The PDK used here is ASAP7 with modified .lib files: the timing, capacitance and power values were changed, while the .lef, .gds and wire RC files are unchanged. All results below are for the modified .lib, and differ from what the original PDK gives.

## src/rtl/bitstream_generator.sv

```systemverilog
// Stochastic bitstream encoder: emits a 2^WIDTH-1 cycle stream on x whose ones count equals the latched
// operand, by comparing the operand against a maximal-length LFSR that visits every nonzero value once.
module bitstream_generator #(
    parameter int unsigned WIDTH = 8,
    parameter logic [31:0] SEED  = 32'hA5
) (
    input  logic             clk,
    input  logic             n_rst,
    input  logic [WIDTH-1:0] value,
    input  logic             start,
    output logic             x,
    output logic             capture,
    output logic             busy,
    output logic             done
);

    localparam logic [1:0] IDLE = 2'd0;
    localparam logic [1:0] RUN  = 2'd1;
    localparam logic [1:0] TAIL = 2'd2;
    localparam logic [1:0] COOL = 2'd3;

    localparam logic [WIDTH-1:0] SEED_W   = SEED[WIDTH-1:0];
    // Index of the final RUN cycle, L-1 = 2^WIDTH - 2.
    localparam logic [WIDTH-1:0] IDX_LAST = {{(WIDTH-1){1'b1}}, 1'b0};

    if (!(WIDTH == 4 || WIDTH == 8 || WIDTH == 16)) begin : g_bad_width
        $error("bitstream_generator: WIDTH must be 4, 8 or 16");
    end
    if (SEED_W == '0) begin : g_bad_seed
        $error("bitstream_generator: SEED truncated to WIDTH must be nonzero");
    end

    logic [1:0]       state_q, state_d;
    logic [WIDTH-1:0] val_q,   val_d;
    logic [WIDTH-1:0] lfsr_q,  lfsr_d;
    logic [WIDTH-1:0] idx_q,   idx_d;
    logic             x_d, capture_d, busy_d, done_d;
    logic             fb;

    // Fibonacci feedback taps for the supported lengths.
    if (WIDTH == 4) begin : g_fb4
        assign fb = lfsr_q[3] ^ lfsr_q[2];
    end else if (WIDTH == 8) begin : g_fb8
        assign fb = lfsr_q[7] ^ lfsr_q[5] ^ lfsr_q[4] ^ lfsr_q[3];
    end else begin : g_fb16
        assign fb = lfsr_q[15] ^ lfsr_q[13] ^ lfsr_q[12] ^ lfsr_q[10];
    end

    always_ff @(posedge clk or negedge n_rst) begin
        if (!n_rst) begin
            state_q <= IDLE;
            val_q   <= '0;
            lfsr_q  <= SEED_W;
            idx_q   <= '0;
            x       <= 1'b0;
            capture <= 1'b0;
            busy    <= 1'b0;
            done    <= 1'b0;
        end else begin
            state_q <= state_d;
            val_q   <= val_d;
            lfsr_q  <= lfsr_d;
            idx_q   <= idx_d;
            x       <= x_d;
            capture <= capture_d;
            busy    <= busy_d;
            done    <= done_d;
        end
    end

    // Next state plus next values of every registered output, decided from the upcoming state.
    always_comb begin
        state_d   = state_q;
        val_d     = val_q;
        lfsr_d    = lfsr_q;
        idx_d     = idx_q;
        x_d       = 1'b0;
        capture_d = 1'b0;
        busy_d    = 1'b1;
        done_d    = 1'b0;
        case (state_q)
            IDLE: begin
                if (start) begin
                    state_d   = RUN;
                    val_d     = value;
                    lfsr_d    = SEED_W;
                    idx_d     = '0;
                    capture_d = 1'b1;
                end else begin
                    busy_d = 1'b0;
                end
            end
            RUN: begin
                x_d    = (lfsr_q <= val_q);
                lfsr_d = {lfsr_q[WIDTH-2:0], fb};
                if (idx_q == IDX_LAST) begin
                    state_d = TAIL;
                end else begin
                    idx_d     = idx_q + WIDTH'(1);
                    capture_d = 1'b1;
                end
            end
            TAIL: begin
                state_d = COOL;
                done_d  = 1'b1;
            end
            COOL: begin
                state_d = IDLE;
                busy_d  = 1'b0;
            end
            default: begin
                state_d = IDLE;
                busy_d  = 1'b0;
            end
        endcase
    end

endmodule

```

## config.mk

```make
export PLATFORM = asap7
export DESIGN_NAME = bitstream_generator
export DESIGN_NICKNAME = d
export VERILOG_FILES = /design/src/rtl/bitstream_generator.sv
export SDC_FILE = /design/constraint.sdc
export NUM_CORES = 1
export LEC_CHECK = 0
export ABC_AREA = 1
export BC_NLDM_LIB_FILES = /design/modified/asap7sc7p5t_AO_RVT_FF_nldm_211120.lib /design/modified/asap7sc7p5t_INVBUF_RVT_FF_nldm_220122.lib /design/modified/asap7sc7p5t_OA_RVT_FF_nldm_211120.lib /design/modified/asap7sc7p5t_SIMPLE_RVT_FF_nldm_211120.lib /design/modified/asap7sc7p5t_SEQ_RVT_FF_nldm_220123.lib
export BUFFER_PORTS_ARGS = -buffer_cell BUFx2_ASAP7_75t_R
export CORE_MARGIN = 1
export CORE_UTILIZATION = 40
export CORNER = BC
export CTS_CLUSTER_SIZE = 28
export DETAILED_ROUTE_END_ITERATION = 10
export HOLD_SLACK_MARGIN = 12.0
export SLEW_MARGIN = 20
export SYNTH_ARGS = -nofsm -noshare
export SYNTH_HDL_FRONTEND = slang
export SYNTH_SLANG_ARGS = --single-unit
```

## constraint.sdc

```tcl
# times in ps, capacitances in fF
create_clock -name clk -period 530 [get_ports clk]
set_clock_uncertainty 20 [all_clocks]
set_input_delay 0 -clock clk [delete_from_list [all_inputs] [get_ports clk]]
set_output_delay 0 -clock clk [all_outputs]
set_load 2 [all_outputs]
```

## asap7_excerpts/config.mk

```make
# Excerpt of asap7/config.mk
# The design's config.mk overrides what is set with ?=.
export DONT_USE_CELLS          = *x1p*_ASAP7* *xp*_ASAP7*
export DONT_USE_CELLS          += SDF* ICG*
export IO_PLACER_H             ?= M4
export IO_PLACER_V             ?= M5
export MIN_ROUTING_LAYER       ?= M2
export MIN_CLK_ROUTING_LAYER   ?= M4
export MAX_ROUTING_LAYER       ?= M7
```

## asap7_excerpts/tech.lef

```lef
# Excerpt of asap7/lef/asap7_tech_1x_201209.lef
LAYER M2
  TYPE ROUTING ;
  DIRECTION HORIZONTAL ;
  WIDTH 0.018 ;
  PITCH 0.045 0.036 ;
END M2
LAYER M3
  TYPE ROUTING ;
  DIRECTION VERTICAL ;
  PITCH 0.036 ;
  WIDTH 0.018 ;
END M3
LAYER M4
  TYPE ROUTING ;
  DIRECTION HORIZONTAL ;
  PITCH 0.048 ;
  WIDTH 0.024 ;
END M4
LAYER M5
  TYPE ROUTING ;
  DIRECTION VERTICAL ;
  PITCH 0.048 ;
  WIDTH 0.024 ;
END M5
LAYER M6
  TYPE ROUTING ;
  DIRECTION HORIZONTAL ;
  PITCH 0.064 ;
  WIDTH 0.032 ;
END M6
LAYER M7
  TYPE ROUTING ;
  DIRECTION VERTICAL ;
  PITCH 0.064 ;
  WIDTH 0.032 ;
  TYPE ROUTING ;
  DIRECTION VERTICAL ;
END M7
# Excerpt of asap7/lef/asap7sc7p5t_28_R_1x_220121a.lef
SITE asap7sc7p5t
  CLASS CORE ;
  SIZE 0.054 BY 0.270 ;
END asap7sc7p5t
```

## asap7_excerpts/setRC.tcl

```tcl
# Excerpt of asap7/setRC.tcl
# Resistance in kohm and capacitance in fF, per um of wire. Final timing uses extracted values instead.
set_layer_rc -layer M2 -resistance 4.62311E-02 -capacitance 1.84542E-01
set_layer_rc -layer M3 -resistance 3.63251E-02 -capacitance 1.53955E-01
set_layer_rc -layer M4 -resistance 2.03083E-02 -capacitance 1.89434E-01
set_layer_rc -layer M5 -resistance 1.93005E-02 -capacitance 1.71593E-01
set_layer_rc -layer M6 -resistance 1.18619E-02 -capacitance 1.76146E-01
set_layer_rc -layer M7 -resistance 1.25311E-02 -capacitance 1.47030E-01
set_wire_rc -signal -resistance 3.23151E-02 -capacitance 1.73323E-01
set_wire_rc -clock -resistance 5.13971E-02 -capacitance 1.44549E-01
```

## asap7_excerpts/modified/cells.lib

```liberty
/* modified .lib: these are not the original PDK's values */
/* Excerpt of the modified library that the flow read. It holds, for a selection of cell families,
   the type with the most total area after synthesis of the first run. Some cells of the worst setup
   path after layout of the first run are included. Some of that path's arcs have their delay table,
   with only the index points near the path's slews and loads. Further tables are examples, with
   their first few index points only. All files have the units and conditions of the first. Other
   cells, attributes and tables are omitted. */
/* /design/modified/asap7sc7p5t_AO_RVT_FF_nldm_211120.lib (modified) */
library (asap7sc7p5t_AO_RVT_FF_nldm_211120) {
  delay_model : table_lookup;
  capacitive_load_unit (1,ff);
  leakage_power_unit : "1pW";
  time_unit : "1ps";
  voltage_unit : "1V";
  nom_voltage : 0.77;
  lu_table_template (delay_template_7x7_x1) {
    variable_1 : input_net_transition;
    variable_2 : total_output_net_capacitance;
  }
  cell (AO21x1_ASAP7_75t_R) {
    area : 0.08748;
    leakage_power () {
      value : 61.5113;
    }
    pin (Y) {
      direction : output;
      function : "(A1 * A2) + (B)";
      timing () {
        related_pin : "A1";
        timing_sense : positive_unate;
        timing_type : combinational;
        cell_rise (delay_template_7x7_x1) {
          index_1 ("5, 10");
          index_2 ("0.72, 1.44");
          values ( \
            "16.1202, 19.094", \
            "17.268, 20.2467" \
          );
        }
      }
    }
    pin (A1) {
      direction : input;
      capacitance : 0.558007;
    }
    pin (A2) {
      direction : input;
      capacitance : 0.570756;
    }
    pin (B) {
      direction : input;
      capacitance : 0.571017;
    }
  }
}
/* /design/modified/asap7sc7p5t_INVBUF_RVT_FF_nldm_220122.lib (modified) */
library (asap7sc7p5t_INVBUF_RVT_FF_nldm_211120) {
  lu_table_template (delay_template_7x7_x1) {
    variable_1 : input_net_transition;
    variable_2 : total_output_net_capacitance;
  }
  cell (BUFx6f_ASAP7_75t_R) {
    area : 0.1458;
    leakage_power () {
      value : 271.367;
    }
    pin (Y) {
      direction : output;
      function : "A";
      timing () {
        related_pin : "A";
        timing_sense : positive_unate;
        timing_type : combinational;
        cell_rise (delay_template_7x7_x1) {
          index_1 ("5, 10, 20");
          index_2 ("2.88, 5.76, 11.52");
          values ( \
            "14.3099, 16.4842, 20.2442", \
            "16.3267, 18.49, 22.2173", \
            "19.5717, 21.7601, 25.5036" \
          );
        }
      }
    }
    pin (A) {
      direction : input;
      capacitance : 1.25317;
    }
  }
  cell (INVx1_ASAP7_75t_R) {
    area : 0.04374;
    leakage_power () {
      value : 35.2255;
    }
    pin (Y) {
      direction : output;
      function : "!A";
    }
    pin (A) {
      direction : input;
      capacitance : 0.834134;
    }
  }
  cell (INVx3_ASAP7_75t_R) {
    area : 0.0729;
    pin (Y) {
      direction : output;
      function : "!A";
      timing () {
        related_pin : "A";
        timing_sense : negative_unate;
        timing_type : combinational;
        cell_fall (delay_template_7x7_x1) {
          index_1 ("40, 80, 160");
          index_2 ("11.52, 23.04, 46.08");
          values ( \
            "26.0591, 38.617, 59.6987", \
            "33.7768, 50.3023, 75.3911", \
            "43.3694, 65.6747, 98.729" \
          );
        }
      }
    }
    pin (A) {
      direction : input;
      capacitance : 2.39053;
    }
  }
}
/* /design/modified/asap7sc7p5t_OA_RVT_FF_nldm_211120.lib (modified) */
library (asap7sc7p5t_OA_RVT_FF_nldm_211120) {
  lu_table_template (delay_template_7x7_x1) {
    variable_1 : input_net_transition;
    variable_2 : total_output_net_capacitance;
  }
  cell (OAI21x1_ASAP7_75t_R) {
    area : 0.11664;
    leakage_power () {
      value : 90.6589;
    }
    pin (Y) {
      direction : output;
      function : "(!A1 * !A2) + (!B)";
      timing () {
        related_pin : "A1";
        timing_sense : negative_unate;
        timing_type : combinational;
        cell_rise (delay_template_7x7_x1) {
          index_1 ("5, 10, 20");
          index_2 ("0.72, 1.44");
          values ( \
            "11.7411, 14.6917", \
            "14.0595, 16.9637", \
            "17.9285, 21.5207" \
          );
        }
      }
    }
    pin (A1) {
      direction : input;
      capacitance : 1.1029;
    }
    pin (A2) {
      direction : input;
      capacitance : 0.960239;
    }
    pin (B) {
      direction : input;
      capacitance : 1.22721;
    }
  }
}
/* /design/modified/asap7sc7p5t_SIMPLE_RVT_FF_nldm_211120.lib (modified) */
library (asap7sc7p5t_SIMPLE_RVT_FF_nldm_250407) {
  lu_table_template (delay_template_7x7) {
    variable_1 : input_net_transition;
    variable_2 : total_output_net_capacitance;
  }
  power_lut_template (power_template_7x7) {
    variable_1 : input_transition_time;
    variable_2 : total_output_net_capacitance;
  }
  cell (NAND2x1_ASAP7_75t_R) {
    area : 0.08748;
    cell_leakage_power : 62.0694;
    leakage_power () {
      value : 62.0694;
    }
    pin (Y) {
      direction : output;
      function : "(!A) + (!B)";
      timing () {
        related_pin : "B";
        timing_sense : negative_unate;
        timing_type : combinational;
        cell_rise (delay_template_7x7) {
          index_1 ("5, 10, 20, 40");
          index_2 ("0.72, 1.44");
          values ( \
            "6.66568, 8.89394", \
            "8.35014, 10.6105", \
            "10.7494, 13.7388", \
            "14.2628, 18.1793" \
          );
        }
      }
      internal_power () {
        related_pin : "B";
        rise_power (power_template_7x7) {
          index_1 ("5, 10");
          index_2 ("0.72, 1.44");
          values ( \
            "0.282301, 0.308647", \
            "0.257475, 0.280333" \
          );
        }
      }
    }
    pin (A) {
      direction : input;
      capacitance : 0.960292;
    }
    pin (B) {
      direction : input;
      capacitance : 0.961689;
    }
  }
  cell (NAND2x2_ASAP7_75t_R) {
    area : 0.1458;
    pin (Y) {
      direction : output;
      function : "(!A) + (!B)";
      timing () {
        related_pin : "A";
        timing_sense : negative_unate;
        timing_type : combinational;
        cell_rise (delay_template_7x7) {
          index_1 ("10, 20, 40, 80");
          index_2 ("2.88, 5.76, 11.52");
          values ( \
            "12.175, 16.3923, 24.6569", \
            "15.6807, 20.0806, 28.3711", \
            "20.8674, 26.6048, 35.8632", \
            "28.4083, 35.9507, 48.0817" \
          );
        }
      }
    }
    pin (A) {
      direction : input;
      capacitance : 1.86819;
    }
    pin (B) {
      direction : input;
      capacitance : 1.97737;
    }
  }
  cell (NOR2x1_ASAP7_75t_R) {
    area : 0.08748;
    cell_leakage_power : 30.7348;
    leakage_power () {
      value : 30.7348;
    }
    pin (Y) {
      direction : output;
      function : "(!A * !B)";
      timing () {
        related_pin : "A";
        timing_sense : negative_unate;
        timing_type : combinational;
        cell_rise (delay_template_7x7) {
          index_1 ("5, 10, 20");
          index_2 ("0.72, 1.44, 2.88");
          values ( \
            "10.4339, 13.3389, 19.0207", \
            "12.3081, 15.3058, 21.016", \
            "14.7226, 18.2967, 24.6416" \
          );
        }
      }
      internal_power () {
        related_pin : "B";
        rise_power (power_template_7x7) {
          index_1 ("5, 10, 20");
          index_2 ("0.72, 1.44");
          values ( \
            "0.36715, 0.375634", \
            "0.357716, 0.364752", \
            "0.356049, 0.359619" \
          );
        }
      }
    }
    pin (A) {
      direction : input;
      capacitance : 1.24196;
    }
    pin (B) {
      direction : input;
      capacitance : 1.25878;
    }
  }
  cell (OR2x2_ASAP7_75t_R) {
    area : 0.08748;
    cell_leakage_power : 103.595;
    leakage_power () {
      value : 103.595;
    }
    pin (Y) {
      direction : output;
      function : "(A) + (B)";
      timing () {
        related_pin : "B";
        timing_sense : positive_unate;
        timing_type : combinational;
        cell_fall (delay_template_7x7) {
          index_1 ("40, 80");
          index_2 ("1.44, 2.88");
          values ( \
            "36.2588, 39.8721", \
            "45.3612, 49.1561" \
          );
        }
      }
    }
    pin (A) {
      direction : input;
      capacitance : 0.597084;
    }
    pin (B) {
      direction : input;
      capacitance : 0.594924;
    }
  }
  cell (TIEHIx1_ASAP7_75t_R) {
    area : 0.04374;
    cell_leakage_power : 0.544853;
    leakage_power () {
      value : 0.544853;
    }
    pin (H) {
      direction : output;
      function : "1";
    }
  }
  cell (XNOR2x2_ASAP7_75t_R) {
    area : 0.16038;
    cell_leakage_power : 129.667;
    leakage_power () {
      value : 129.667;
    }
    pin (Y) {
      direction : output;
      function : "(A * B) + (!A * !B)";
      timing () {
        related_pin : "A";
        timing_sense : non_unate;
        timing_type : combinational;
        cell_rise (delay_template_7x7) {
          index_1 ("5, 10");
          index_2 ("1.44, 2.88");
          values ( \
            "24.2603, 26.9132", \
            "25.6121, 28.2713" \
          );
        }
      }
    }
    pin (A) {
      direction : input;
      capacitance : 1.01731;
    }
    pin (B) {
      direction : input;
      capacitance : 0.95348;
    }
  }
}
/* /design/modified/asap7sc7p5t_SEQ_RVT_FF_nldm_220123.lib (modified) */
library (asap7sc7p5t_SEQ_RVT_FF_nldm_220123) {
  lu_table_template (delay_template_7x7) {
    variable_1 : input_net_transition;
    variable_2 : total_output_net_capacitance;
  }
  power_lut_template (passive_power_template_7x1) {
    variable_1 : input_transition_time;
  }
  cell (DFFASRHQNx1_ASAP7_75t_R) {
    area : 0.37908;
    leakage_power () {
      value : 120.123;
    }
    pin (QN) {
      direction : output;
      function : "IQN";
      timing () {
        related_pin : "CLK";
        timing_sense : non_unate;
        timing_type : rising_edge;
        cell_fall (delay_template_7x7) {
          index_1 ("20, 40, 80");
          index_2 ("2.88, 5.76, 11.52");
          values ( \
            "55.187, 65.5884, 82.3635", \
            "59.6556, 70.0654, 86.8508", \
            "65.6084, 76.0134, 92.8167" \
          );
        }
      }
    }
    pin (CLK) {
      direction : input;
      capacitance : 0.548436;
      internal_power () {
        when : "(!D * !RESETN * !SETN * !QN)";
        rise_power (passive_power_template_7x1) {
          index_1 ("5, 10");
          values ( \
            "0.22746, 0.224169" \
          );
        }
      }
    }
    pin (D) {
      direction : input;
      capacitance : 0.679538;
    }
    pin (RESETN) {
      direction : input;
      capacitance : 0.875171;
    }
    pin (SETN) {
      direction : input;
      capacitance : 1.26926;
    }
    ff (IQN,IQNN) {
      clear : "!SETN";
      clocked_on : "CLK";
      next_state : "!D";
      preset : "!RESETN";
    }
  }
}
```

# results with the modified .lib
After elaboration in Yosys (flattened, before gate mapping):

Cells that the tools add are included.

* register bits after elaboration: 30
* input bits: 11
* output and inout port bits: 4
* logic and storage cells: 40

* $add $sub $neg: 1
* magnitude comparators: 1
* equality and inequality tests: 7
* muxes and demuxes: 14
* bitwise logic cells: 3
* reduce and logical (&&, ||, !) cells: 6

Operators with widths (number)
* 8-bit one-hot mux with 2 select lines: 2
* 8-bit 2-to-1 mux: 3
* 8-bit by 1-bit adder with 8-bit output (second input constant): 1
* 8-bit == test (second input constant): 1
* 8-bit less-or-equal comparator: 1
* 2-bit one-hot mux with 4 select lines: 1
* 2-bit inequality test (second input constant): 3
* 2-bit AND reduction: 3
* 2-bit == test (second input constant): 2
* 1-bit 2-to-1 mux: 4
* 2-bit 2-to-1 mux: 2
* 1-bit one-hot mux with 2 select lines: 2
* 3-bit AND reduction: 1
* 1-bit XOR: 3
* 2-bit by 1-bit == test with 1-bit output (second input constant): 1
* 2-bit zero test: 1
* 2-bit nonzero test: 1

Depth between registers and ports, before layout:

Gate-level depths: netlist of the first run.

* depth in word-level cells: 4
* mapped depth: 10
* mapped depth without buffers: 9

Worst setup path after synthesis of the first run:

OpenSTA, ideal clock, no wires.

* kind: register to register
* start point: register idx_q[1]
* end point: register idx_q[4]
* library setup time: 16.3 ps
* arrival: 195.1 ps
* data required time: 493.7 ps
* path slack: 298.6 ps
* cell stages (with the launch flop): 8
* path buffers: 0
* clock period less this slack: 231.4 ps
* cells stage by stage: DFFASRHQNx1 NOR2x1 NAND2x1 INVx1 NAND2x1 XOR2x2 NAND3x1 NAND2x1

* longest elaborated chain between the ends: 3
* elaborated cells between the ends (all ways): 6
* those cells by class: 1 x add/sub; 2 x eq/ne; 2 x mux; 1 x reduce/logical

RTL lines
* start: declaration: RTL line 36 `logic [WIDTH-1:0] idx_q, idx_d;`
* start signal: assignment: RTL line 63 `idx_q <= idx_d;`
* 8-bit by 1-bit adder with 8-bit output or 8-bit == test (tied branches): RTL line 99, 96
* 8-bit 2-to-1 mux or 2-bit inequality test (tied branches)
* 8-bit one-hot mux with 2 select lines or 3-bit AND reduction (tied branches)

Several ways; a longest one is shown, not always the timed one. The select of a mux whose other input is x is not followed.
A chain may end at the register's enable or synchronous reset.

Worst setup path after layout of the first run:

* start point: register state_q[1]
* end point: register idx_q[4]

* longest elaborated chain between the ends: 3
* elaborated cells between the ends (all ways): 7
* those cells by class: 3 x eq/ne; 1 x mux; 3 x reduce/logical

RTL lines
* start: declaration: RTL line 33 `logic [1:0] state_q, state_d;`
* start signal: assignment: RTL line 60 `state_q <= state_d;`
* 2-bit by 1-bit == test with 1-bit output or 2-bit zero test (tied branches): RTL line 81 `case (state_q)`
* 2-bit inequality test (no line) or 2-bit nonzero test (tied branches)
* 3-bit AND reduction (no line)

Several ways; a longest one is shown, not always the timed one.

Cells and area after synthesis of the first run, for the excerpt's cell types:

Cells by type
* DFFASRHQNx1: number 30, total area 11.372 um^2
* NAND2x1: number 43, total area 3.762 um^2
* NOR2x1: number 16, total area 1.400 um^2
* AO21x1: number 15, total area 1.312 um^2
* INVx1: number 30, total area 1.312 um^2
* NAND2x2: number 6, total area 0.875 um^2
* XNOR2x2: number 5, total area 0.802 um^2
* OAI21x1: number 6, total area 0.700 um^2
* BUFx6f: number 2, total area 0.292 um^2
* INVx3: number 2, total area 0.146 um^2
* OR2x2: number 1, total area 0.087 um^2
* TIEHIx1: number 1, total area 0.044 um^2
* types not in the excerpt (12): number 36, total area 4.811 um^2
* total: number 193, total area 26.915 um^2

Cell delays on the worst setup path of the routed design of the first run:

Loads are pin plus wire capacitance. Wire resistance can move a delay away from a plain table lookup.

* kind: register to register
* launch clock arrival: 46.9 ps

Arcs
* DFFASRHQNx1: arc CLK->QN, edge in and out rise->fall, input wire delay 0.0 ps, slew at the input 27.0 ps, fanout 8, output load 7.60 fF, arc delay 72.2 ps
* NAND2x2: arc A->Y, edge in and out fall->rise, input wire delay 0.6 ps, slew at the input 55.3 ps, fanout 5, output load 7.68 fF, arc delay 33.4 ps
* INVx3: arc A->Y, edge in and out rise->fall, input wire delay 0.5 ps, slew at the input 41.0 ps, fanout 10, output load 11.91 fF, arc delay 25.9 ps
* NAND2x2: arc A->Y, edge in and out fall->rise, input wire delay 1.9 ps, slew at the input 36.0 ps, fanout 3, output load 4.32 fF, arc delay 22.5 ps
* NAND2x2: arc B->Y, edge in and out rise->fall, input wire delay 0.2 ps, slew at the input 25.9 ps, fanout 11, output load 14.53 fF, arc delay 25.5 ps
* OR2x2: arc B->Y, edge in and out fall->fall, input wire delay 1.3 ps, slew at the input 43.6 ps, fanout 1, output load 1.00 fF, arc delay 35.9 ps
* NAND2x1: arc B->Y, edge in and out fall->rise, input wire delay 0.1 ps, slew at the input 11.3 ps, fanout 1, output load 0.72 fF, arc delay 8.6 ps

* arrival: 275.7 ps
* data required time: 545.0 ps
* path slack: 269.3 ps

# results with the modified .lib
==> impl_metrics.csv, run 1 <==
group,metric,value,unit
run_status,status,"completed",
placement,dp.final_hpwl,304.2,um
sta,tightest_slew,140.5,ps
detailed_routing,wl_m2,158,um
yosys,syn_inst,193,
grt,track_usage,5.697,%
worst_setup_path,path_buf_inv,1,
clock_tree,post-cts-setup-buffer-count,0,
detailed_routing,routed-wl-m3,228,um
sta,finalCritPeriodShare,49.20,%
floorplanning,die_w,10.20,um
sta,slew_viol_final,0,
power_and_ir_drop,power_frac_clock,10.4,%
cells_and_area,design_area,34.54,um2
cells_and_area,fin_nets,299,
detailed_routing,dr_wl_m4,18,um
grt,grt_pass1_wl,748,um
yosys,synth_warnings,1,
detailed_routing,routedWlPerCell,1.218,um
detailed_routing,vias_per_cell,5.198,
clock_tree,cts.sinks,30,
worst_setup_path,crit_family,"simple AND/OR/NAND/NOR gates",
flow_run,max_cap_violations,0,
power_and_ir_drop,p_comb_share,61.2,%
detailed_routing,ant_nets,0,
sta,finalHoldViolations,0,
yosys,ys_ff_latch,30,
clock_tree,cts.clk_slew.worst_paths,31,ps
floorplanning,core,66.05,um2
sta,tns,0,ps
detailed_routing,drc,0,
cells_and_area,num_antenna_cells,0,
power_and_ir_drop,power_leakage,13.66,nW
worst_setup_path,worstPathCellList,"NAND2x2 > INVx3 > NAND2x2 > NAND2x2 > OR2x2 > NAND2x1",
worst_setup_path,cp_common_cell,"NAND2x2",
grt,grt_pass1_vias,1809,
worst_setup_path,max_stage_delay,72,ps
floorplanning,rows,30,
worst_setup_path,cp_max_fo,11,
yosys,synth_cell_types,24,
detailed_routing,drt_iter0_drc,17,
floorplanning,io_pins,15,
power_and_ir_drop,power_density,12630,nW/um2
clock_tree,numCtsBuffers,5,
worst_setup_path,worst_ep_required_time,545,ps
clock_tree,root_buffer,"BUFx2",
sta,rsz0062_at_grt,"no",
cells_and_area,postLayoutCoreUtil,52.30,%
sta,hold_ws,14.90,ps
power_and_ir_drop,intPower,0.2146,mW
sta,period_needed,260.7,ps
yosys,netlist_area,26.92,um2
power_and_ir_drop,pwr-share-seq,28.4,%
worst_setup_path,end_kind,"register",
sta,max_slew_margin,56.08,%
sta,clock.fmax,3835,MHz
cells_and_area,drive_gt1_share,33.56,%
power_and_ir_drop,vdd_drop_max,2.156,mV
worst_setup_path,critPathKind,"register to register",
power_and_ir_drop,power_switching_share,50.80,%
clock_tree,cts_tree,"built",
detailed_routing,wirelength,425,um
yosys,avgSynthCellArea,0.1395,um2
floorplanning,die-area,104.1,um2
worst_setup_path,crit_path_start_kind,"register",
worst_setup_path,slowest_stage,"DFFASRHQNx1",
worst_setup_path,cp_data_arrival_time,276,ps
floorplanning,initial_core_util,40.75,%
power_and_ir_drop,p_switching,0.2216,mW
clock_tree,clk_path_buf_depth,2,
placement,routabilityCongestion,0.4994,
grt,grt.overflow.total,0,
sta,setup_viol,0,
placement,port_buffers,14,
placement,dpl_cell_area,30.40,um2
clock_tree,clkLatencyLatePin,48,ps
detailed_routing,drtPass1Iterations,3,
grt,grt_max_degree,31,
floorplanning,die_h,10.20,um
cells_and_area,area_delta_synth_final,28.33,%
clock_tree,cts-htree-levels,2,
hold_path,min_path_type,"input pin to async pin",
detailed_routing,vias,1814,
yosys,seq_area_frac_synth,42.25,%
registers in the layout (all words and copies together), names as in the netlist:
| signal | cells |
|---|---|
| x | 1 |
| busy | 1 |
| capture | 1 |
| done | 1 |
| idx_q | 8 |
| val_q | 8 |
| state_q | 2 |
| lfsr_q | 8 |
routing by layer:
| metal | part of all wire (%) | global-route usage [%] |
|---|---|---|
| M3 | 54 | 12.69 |
| M4 | 4.2 | 1.723 |
| M5 | 4.2 | 2.294 |
| M7 | 0 | 0 |
| M6 | 0 | 0 |
| M2 | 37 | 10.95 |
power by group through the flow:
stage	clock [mW]	combinational, mW	sequential (mW)
final	0.0453	0.267	0.124
after detailed placement	0	0.253	0.126
after global routing	0.0489	0.281	0.127
after CTS	0.0464	0.268	0.124
after global placement	0	0.252	0.126
after floorplan	0	0.241	0.120
layout make-up:
class	instances	area, um2
Sequential cell	30	11.37
Multi-Input combinational cell	122	13.09
Tie cell	30	1.312
Fill cell	370	31.51
Inverter	37	1.852
Clock buffer	7	0.5832
Tap cell	60	1.750
Clock inverter	1	0.05832
Timing Repair Buffer	62	4.520
final timing paths:
| path | startpoint | slack [ps] | depth (start not counted) | end |
|---|---|---|---|---|
| min in group clk | start | 25 | 6 | lfsr_q[0]$_DFFE_PN1P_ |
| max in group asynchronous | n_rst | 414 | 5 | lfsr_q[5]$_DFFE_PN1P_ |
| setup reg to reg | state_q[1]$_DFFE_PN0P_ | 269 | 6 | idx_q[4]$_DFFE_PN0P_ |
| setup / recovery | state_q[1]$_DFFE_PN0P_ | 269 | 6 | idx_q[4]$_DFFE_PN0P_ |
| hold reg to reg | idx_q[6]$_DFFE_PN0P_ | 27 | 1 | idx_q[6]$_DFFE_PN0P_ |
| hold / removal | n_rst | 15 | 5 | lfsr_q[3]$_DFFE_PN0P_ |
stage by stage:
stage                     power, mW  setup WS [ps]  cells
after global routing         0.4567          260.9    349
final                        0.4362          269.3    349
after floorplan              0.3603          298.6    222
after global placement       0.3783          278.2    293
after detailed placement     0.3792          272.6    293
after CTS                    0.4391          269.8    349
kinds of logic (layout without fill, tap and decap cells):
logic type	count (synthesis)	count (layout)	synth area share [%]
compound gates	37	37	14.68
xor+xnor	10	10	5.959
buf+inv	40	107	8.938
flops	30	30	42.25
other cells	1	30	0.1625
simple gates	75	75	28.01
Yosys cell counts:
| library cell | n | area, um2 |
|---|---|---|
| NAND2x1 | 43 | 3.762 |
| DFFASRHQNx1 | 30 | 11.37 |
| INVx1 | 30 | 1.312 |
| NOR2x1 | 16 | 1.400 |
| AO21x1 | 15 | 1.312 |
| AOI21x1 | 9 | 1.050 |
| NAND3x1 | 7 | 1.123 |
| NAND2x2 | 6 | 0.8748 |
| OAI21x1 | 6 | 0.6998 |
| XNOR2x2 | 5 | 0.8019 |
| XOR2x2 | 5 | 0.8019 |
| AO32x1 | 4 | 0.4666 |
| BUFx6f | 2 | 0.2916 |
| INVx2 | 2 | 0.1166 |
| INVx3 | 2 | 0.1458 |
| INVx4 | 2 | 0.1750 |
| NOR2x2 | 2 | 0.2916 |
| AOI211x1 | 1 | 0.1750 |
| AOI22x1 | 1 | 0.1458 |
| BUFx12f | 1 | 0.2624 |
| INVx5 | 1 | 0.1021 |
| OA21x2 | 1 | 0.1021 |
| OR2x2 | 1 | 0.08748 |
| TIEHIx1 | 1 | 0.04374 |
worst min-delay path: cells and delay by family:
kind / cells / cell delay, ps
buffers and inverters: 5 / 119
cell usage in the layout (no fill, tap or decap):
cell type,instances
AO21x1,15
AO32x1,4
AOI211x1,1
AOI21x1,9
AOI22x1,1
BUFx2,67
BUFx4,1
BUFx4f,1
DFFASRHQNx1,30
INVx1,30
INVx2,3
INVx3,2
INVx4,2
INVx5,1
NAND2x1,43
NAND2x2,6
NAND3x1,7
NOR2x1,16
NOR2x2,2
OA21x2,1
OAI21x1,6
OR2x2,1
TIEHIx1,30
XNOR2x2,5
XOR2x2,5
repair_timing:
action                    CTS  global route
resized for setup           0             0
hold endpoints to repair   57             0
hold buffers               48             0
(Power assumes the default switching activity.)
==> run 2: changes to the inputs <==
clock period = 210 ps   (was 530 ps; I/O delays follow)
# results with the modified .lib
==> impl_metrics.csv, run 2 (synthesis gave the netlist of run 1 again) <==
group,metric,value,unit
run_status,status,"finished, violations left",
run_status,violations,"negative setup slack",
sta,setup_viol,7,
worst_setup_path,critPathKind,"register to register",
sta,tns,-43.09,ps
placement,place_inst,327,
cells_and_area,num_antenna_cells,0,
cells_and_area,reg_top3,"idx_q x8, lfsr_q x8, val_q x8",
cells_and_area,final_common_cell,"BUFx2",
grt,grt_pass1_vias,1912,
sta,fin_ws,-11.00,ps
power_and_ir_drop,vdd_drop_max,7.606,mV
clock_tree,root_buffer,"BUFx2",
sta,period_needed,221.0,ps
power_and_ir_drop,power,1.216,mW
grt,grt_max_degree,24,
clock_tree,cts.sinks,30,
placement,port_buffers,14,
cells_and_area,n_fill_cell,401,
placement,routabilityCongestion,0.5201,
floorplanning,io_pins,15,
detailed_routing,drtPass1Iterations,3,
cells_and_area,postLayoutCoreUtil,59.29,%
power_and_ir_drop,power_leakage,18.91,nW
sta,clock.fmax,4525,MHz
worst_setup_path,cp_max_fo,4,
detailed_routing,drc,0,
clock_tree,clkLatencyLatePin,49,ps
worst_setup_path,worst_ep_required_time,224,ps
sta,finalCritPeriodShare,105.2,%
detailed_routing,ant_nets,0,
grt,grt.overflow.total,0,
cells_and_area,fin_nets,349,
detailed_routing,routedWlPerCell,1.236,um
flow_run,max_cap_violations,0,
sta,hold_ws,20.02,ps
placement,pre_cts_slack,-9.659,ps
sta,finalHoldViolations,0,
clock_tree,clk_path_buf_depth,2,
sta,slew_viol_final,0,
clock_tree,cts.clk_slew.worst_paths,30,ps
sta,max_slew_margin,66.20,%
clock_tree,cts-htree-levels,2,
worst_setup_path,end_kind,"register",
clock_tree,cts_tree,"built",
detailed_routing,vias,2063,
floorplanning,die_w,10.20,um
floorplanning,initial_core_util,40.75,%
cells_and_area,area_delta_synth_final,45.50,%
sta,tightest_slew,108.1,ps
power_and_ir_drop,power_density,31050,nW/um2
cells_and_area,design_area,39.16,um2
sta,rsz0062_at_grt,"yes",
clock_tree,numCtsBuffers,5,
floorplanning,die_h,10.20,um
cells_and_area,layout_common_cells,"68 x BUFx2, 46 x BUFx3, 42 x NAND2x1, 30 x DFFASRHQNx1, 30 x TIEHIx1",
detailed_routing,wirelength,493,um
floorplanning,rows,30,
grt,track_usage,6.616,%
placement,dp.final_hpwl,329.8,um
worst_setup_path,crit_path_start_kind,"register",
detailed_routing,drt_iter0_drc,26,
placement,dpl_cell_area,33.40,um2
hold_path,min_path_type,"input pin to register",
floorplanning,die-area,104.1,um2
detailed_routing,vias_per_cell,5.170,
cells_and_area,final_cells,399,
grt,grt_pass1_wl,861,um
worst_setup_path,cp_data_arrival_time,235,ps
floorplanning,core,66.05,um2
cells_and_area,drive_gt1_share,44.25,%
[run 2: final cells by class]
class | instances | area (um2) | area share [%]
multi-input combinational | 123 | 13.36 | 34.10
sequential | 30 | 11.37 | 29.04
timing repair buffer | 110 | 8.763 | 22.38
inverter | 37 | 1.895 | 4.840
tap | 60 | 1.750 | 4.468
tie | 30 | 1.312 | 3.351
clock buffer | 7 | 0.5832 | 1.489
timing repair inverter | 1 | 0.07290 | 0.1862
clock inverter | 1 | 0.05832 | 0.1489
[run 2: repair_timing]
item | CTS | global route
setup buffers | 7 | 6
endpoints found under the hold margin | 57 | 0
pin swaps | 13 | 4
setup endpoints to repair | 15 | 16
resized for setup | 4 | 2
cloned | 2 | 0
hold buffers | 49 | 0
[run 2: worst paths after layout]
check | startpoint | to | slack [ps] | depth (start not counted)
min in group asynchronous | n_rst | x$_DFF_PN0_ | 22 | 6
worst min register to register | lfsr_q[0]$_DFFE_PN1P_ | lfsr_q[0]$_DFFE_PN1P_ | 29 | 1
worst max register to register | idx_q[0]$_DFFE_PN0P_ | idx_q[4]$_DFFE_PN0P_ | -11 | 7
max in group asynchronous | n_rst | capture$_DFF_PN0_ | 78 | 7
worst min-delay path | start | lfsr_q[4]$_DFFE_PN0P_ | 20 | 6
worst max-delay path | idx_q[0]$_DFFE_PN0P_ | idx_q[4]$_DFFE_PN0P_ | -11 | 7
[run 2: worst max-delay path, stage by stage (launching register included)]
cell and delay, ps:
DFFASRHQNx1 58, NOR2x1 22, NAND2x1 24, INVx2 16, NAND2x1 15, XOR2x2 31, NAND3x1 8, NAND2x1 11
[run 2: power by group]
| part | internal, mW | total, mW | switching, mW |
|---|---|---|---|
| Sequential | 0.217 | 0.288 | 0.0702 |
| Clock | 0.0354 | 0.116 | 0.0802 |
| Combinational | 0.358 | 0.813 | 0.455 |
| Total | 0.611 | 1.22 | 0.605 |
[run 2: routing by layer]
| layer | GRT usage (%) | vias up | routed length [um] |
|---|---|---|---|
| M7 | 0 | - | 0 |
| M6 | 0 | 0 | 0 |
| M5 | 1.751 | 0 | 9 |
| M4 | 2.043 | 11 | 36 |
| M3 | 13.16 | 77 | 241 |
| M2 | 15.35 | 1123 | 205 |
| M1 | - | 852 | - |
==> run 3: changes to the inputs <==
CORE_UTILIZATION = 25   (was 40)
PLACE_DENSITY_LB_ADDON = 0.25   (was not set)
# results with the modified .lib
==> impl_metrics.csv, run 3 (synthesis gave the netlist of run 1 again) <==
group,metric,value,unit
run_status,status,"finished, violations left",
run_status,violations,"negative setup slack",
detailed_routing,vias,1990,
grt,grt_pass1_wl,852,um
cells_and_area,drive_gt1_share,42.47,%
worst_setup_path,cp_max_fo,4,
grt,busiest_layer,"M3",
clock_tree,numCtsBuffers,5,
detailed_routing,routed-wl-m3,266,um
power_and_ir_drop,power_density,30420,nW/um2
clock_tree,root_buffer,"BUFx2",
detailed_routing,drtPass1Iterations,2,
floorplanning,core,105.8,um2
clock_tree,clk_path_buf_depth,2,
worst_setup_path,crit_family,"simple AND/OR/NAND/NOR gates",
floorplanning,die_h,12.38,um
detailed_routing,drc,0,
worst_setup_path,end_kind,"register",
worst_setup_path,cp_data_arrival_time,239,ps
sta,rsz0062_at_grt,"yes",
sta,max_slew_margin,67.54,%
worst_setup_path,critPathKind,"register to register",
sta,finalHoldViolations,0,
placement,routabilityCongestion,0.4903,
floorplanning,die_w,12.38,um
worst_setup_path,crit_path_start_kind,"register",
placement,place_inst,345,
grt,grt.overflow.total,0,
worst_setup_path,cp_common_cell,"NAND2x1",
detailed_routing,vias_per_cell,4.877,
cells_and_area,fin_nets,342,
detailed_routing,wl_m2,191,um
clock_tree,clkLatencyLatePin,49,ps
grt,m4_usage,1.263,%
cells_and_area,layout_common_cells,"67 x BUFx2, 43 x NAND2x1, 40 x BUFx3, 30 x DFFASRHQNx1, 30 x TIEHIx1",
worst_setup_path,worst_ep_required_time,227,ps
grt,grt_pass1_vias,2048,
worst_setup_path,path_buf_inv,1,
worst_setup_path,worstPathCellList,"NOR2x1 > NAND2x1 > INVx2 > NAND2x1 > XOR2x2 > NAND3x1 > NAND2x1",
cells_and_area,design_area,38.97,um2
cells_and_area,final_cells,408,
flow_run,max_cap_violations,0,
floorplanning,rows,38,
cells_and_area,reg_top3,"idx_q x8, lfsr_q x8, val_q x8",
cells_and_area,num_antenna_cells,0,
sta,period_needed,222.0,ps
floorplanning,io_pins,15,
power_and_ir_drop,vdd_drop_max,7.948,mV
sta,tightest_slew,103.9,ps
sta,slew_viol_final,0,
sta,setup_viol,17,
placement,dpl_cell_area,34.10,um2
detailed_routing,dr_wl_m4,20,um
grt,m2_usage,9.065,%
grt,track_usage,4.326,%
clock_tree,cts.clk_slew.worst_paths,28,ps
cells_and_area,postLayoutCoreUtil,36.83,%
worst_setup_path,slowest_stage,"DFFASRHQNx1",
hold_path,min_path_type,"input pin to register",
detailed_routing,wirelength,489,um
detailed_routing,routedWlPerCell,1.199,um
clock_tree,cts.sinks,30,
floorplanning,die-area,153.1,um2
placement,dp.final_hpwl,361.4,um
clock_tree,cts_tree,"built",
placement,port_buffers,14,
power_and_ir_drop,power_leakage,18.22,nW
floorplanning,initial_core_util,25.43,%
detailed_routing,drt_iter0_drc,21,
cells_and_area,area_delta_synth_final,44.80,%
worst_setup_path,max_stage_delay,59,ps
clock_tree,cts-htree-levels,2,
sta,fin_ws,-11.96,ps
detailed_routing,ant_nets,0,
sta,clock.fmax,4505,MHz
grt,grt_use_m3,9.588,%
cells_and_area,final_common_cell,"BUFx2",
sta,finalCritPeriodShare,105.7,%
grt,grt_max_degree,23,
run 3: path summary, 6_finish.rpt:
path	from	to	slack, ps	cells past startpoint
worst max-delay path	idx_q[1]$_DFFE_PN0P_	idx_q[4]$_DFFE_PN0P_	-12	7
worst max register to register	idx_q[1]$_DFFE_PN0P_	idx_q[4]$_DFFE_PN0P_	-12	7
worst min-delay path	start	capture$_DFF_PN0_	15	6
min in group asynchronous	n_rst	val_q[6]$_DFFE_PN0P_	19	6
worst min register to register	lfsr_q[0]$_DFFE_PN1P_	lfsr_q[0]$_DFFE_PN1P_	31	1
max in group asynchronous	n_rst	idx_q[4]$_DFFE_PN0P_	79	7
run 3: area by class of cell:
type / count / area (um2)
inverters: 37 / 1.881
clock buffers: 7 / 0.5832
fillers: 595 / 66.85
repair buffers: 104 / 8.311
flip-flops and latches: 30 / 11.37
multi-input cells: 123 / 13.24
well taps: 76 / 2.216
tie cells: 30 / 1.312
clock inverters: 1 / 0.05832
run 3: per-stage QoR:
step	power (mW)	hold slack (ps)	setup slack, ps	setup TNS, ps
2_1_floorplan	0.9114	-47.86	-16.01	-129.9
3_3_place_gp	1.044	2.311	-13.34	-54.21
3_5_place_dp	1.046	1.769	-14.89	-70.09
4_1_cts	1.187	15.69	-11.56	-51.90
5_1_grt	1.251	17.52	-18.01	-207.5
6_report	1.186	15.33	-11.96	-71.76
run 3: worst reg2reg max path, delay by kind of cell (launching register included):
| family | cells | stage delay [ps] |
|---|---|---|
| xor gates and xnor gates | 1 | 31 |
| and+or+nand+nor | 5 | 86 |
| DFF | 1 | 59 |
| buffers and inverters | 1 | 15 |
run 3: layer usage:
layer / vias up / part of all wire, %
M3: 53 / 54
M5: 0 / 2.0
M6: 0 / 0
M1: 838 / -
M7: - / 0
M4: 16 / 4.1
M2: 1083 / 39
run 3: repair_timing:
action | in CTS | in global routing
endpoints found under the hold margin | 57 | 0
pin swaps | 11 | 2
gates cloned | 1 | 0
hold buffers | 48 | 0
resized for setup | 2 | 0
setup buffers | 2 | 4
endpoints found under the setup margin | 8 | 21
run 3: where the power goes:
part	internal (mW)	total, mW	leakage [nW]	switching, mW
logic	0.344	0.777	15.7	0.433
registers	0.217	0.293	2.11	0.0759
clock network	0.0354	0.116	0.431	0.0804
total	0.596	1.19	18.2	0.589
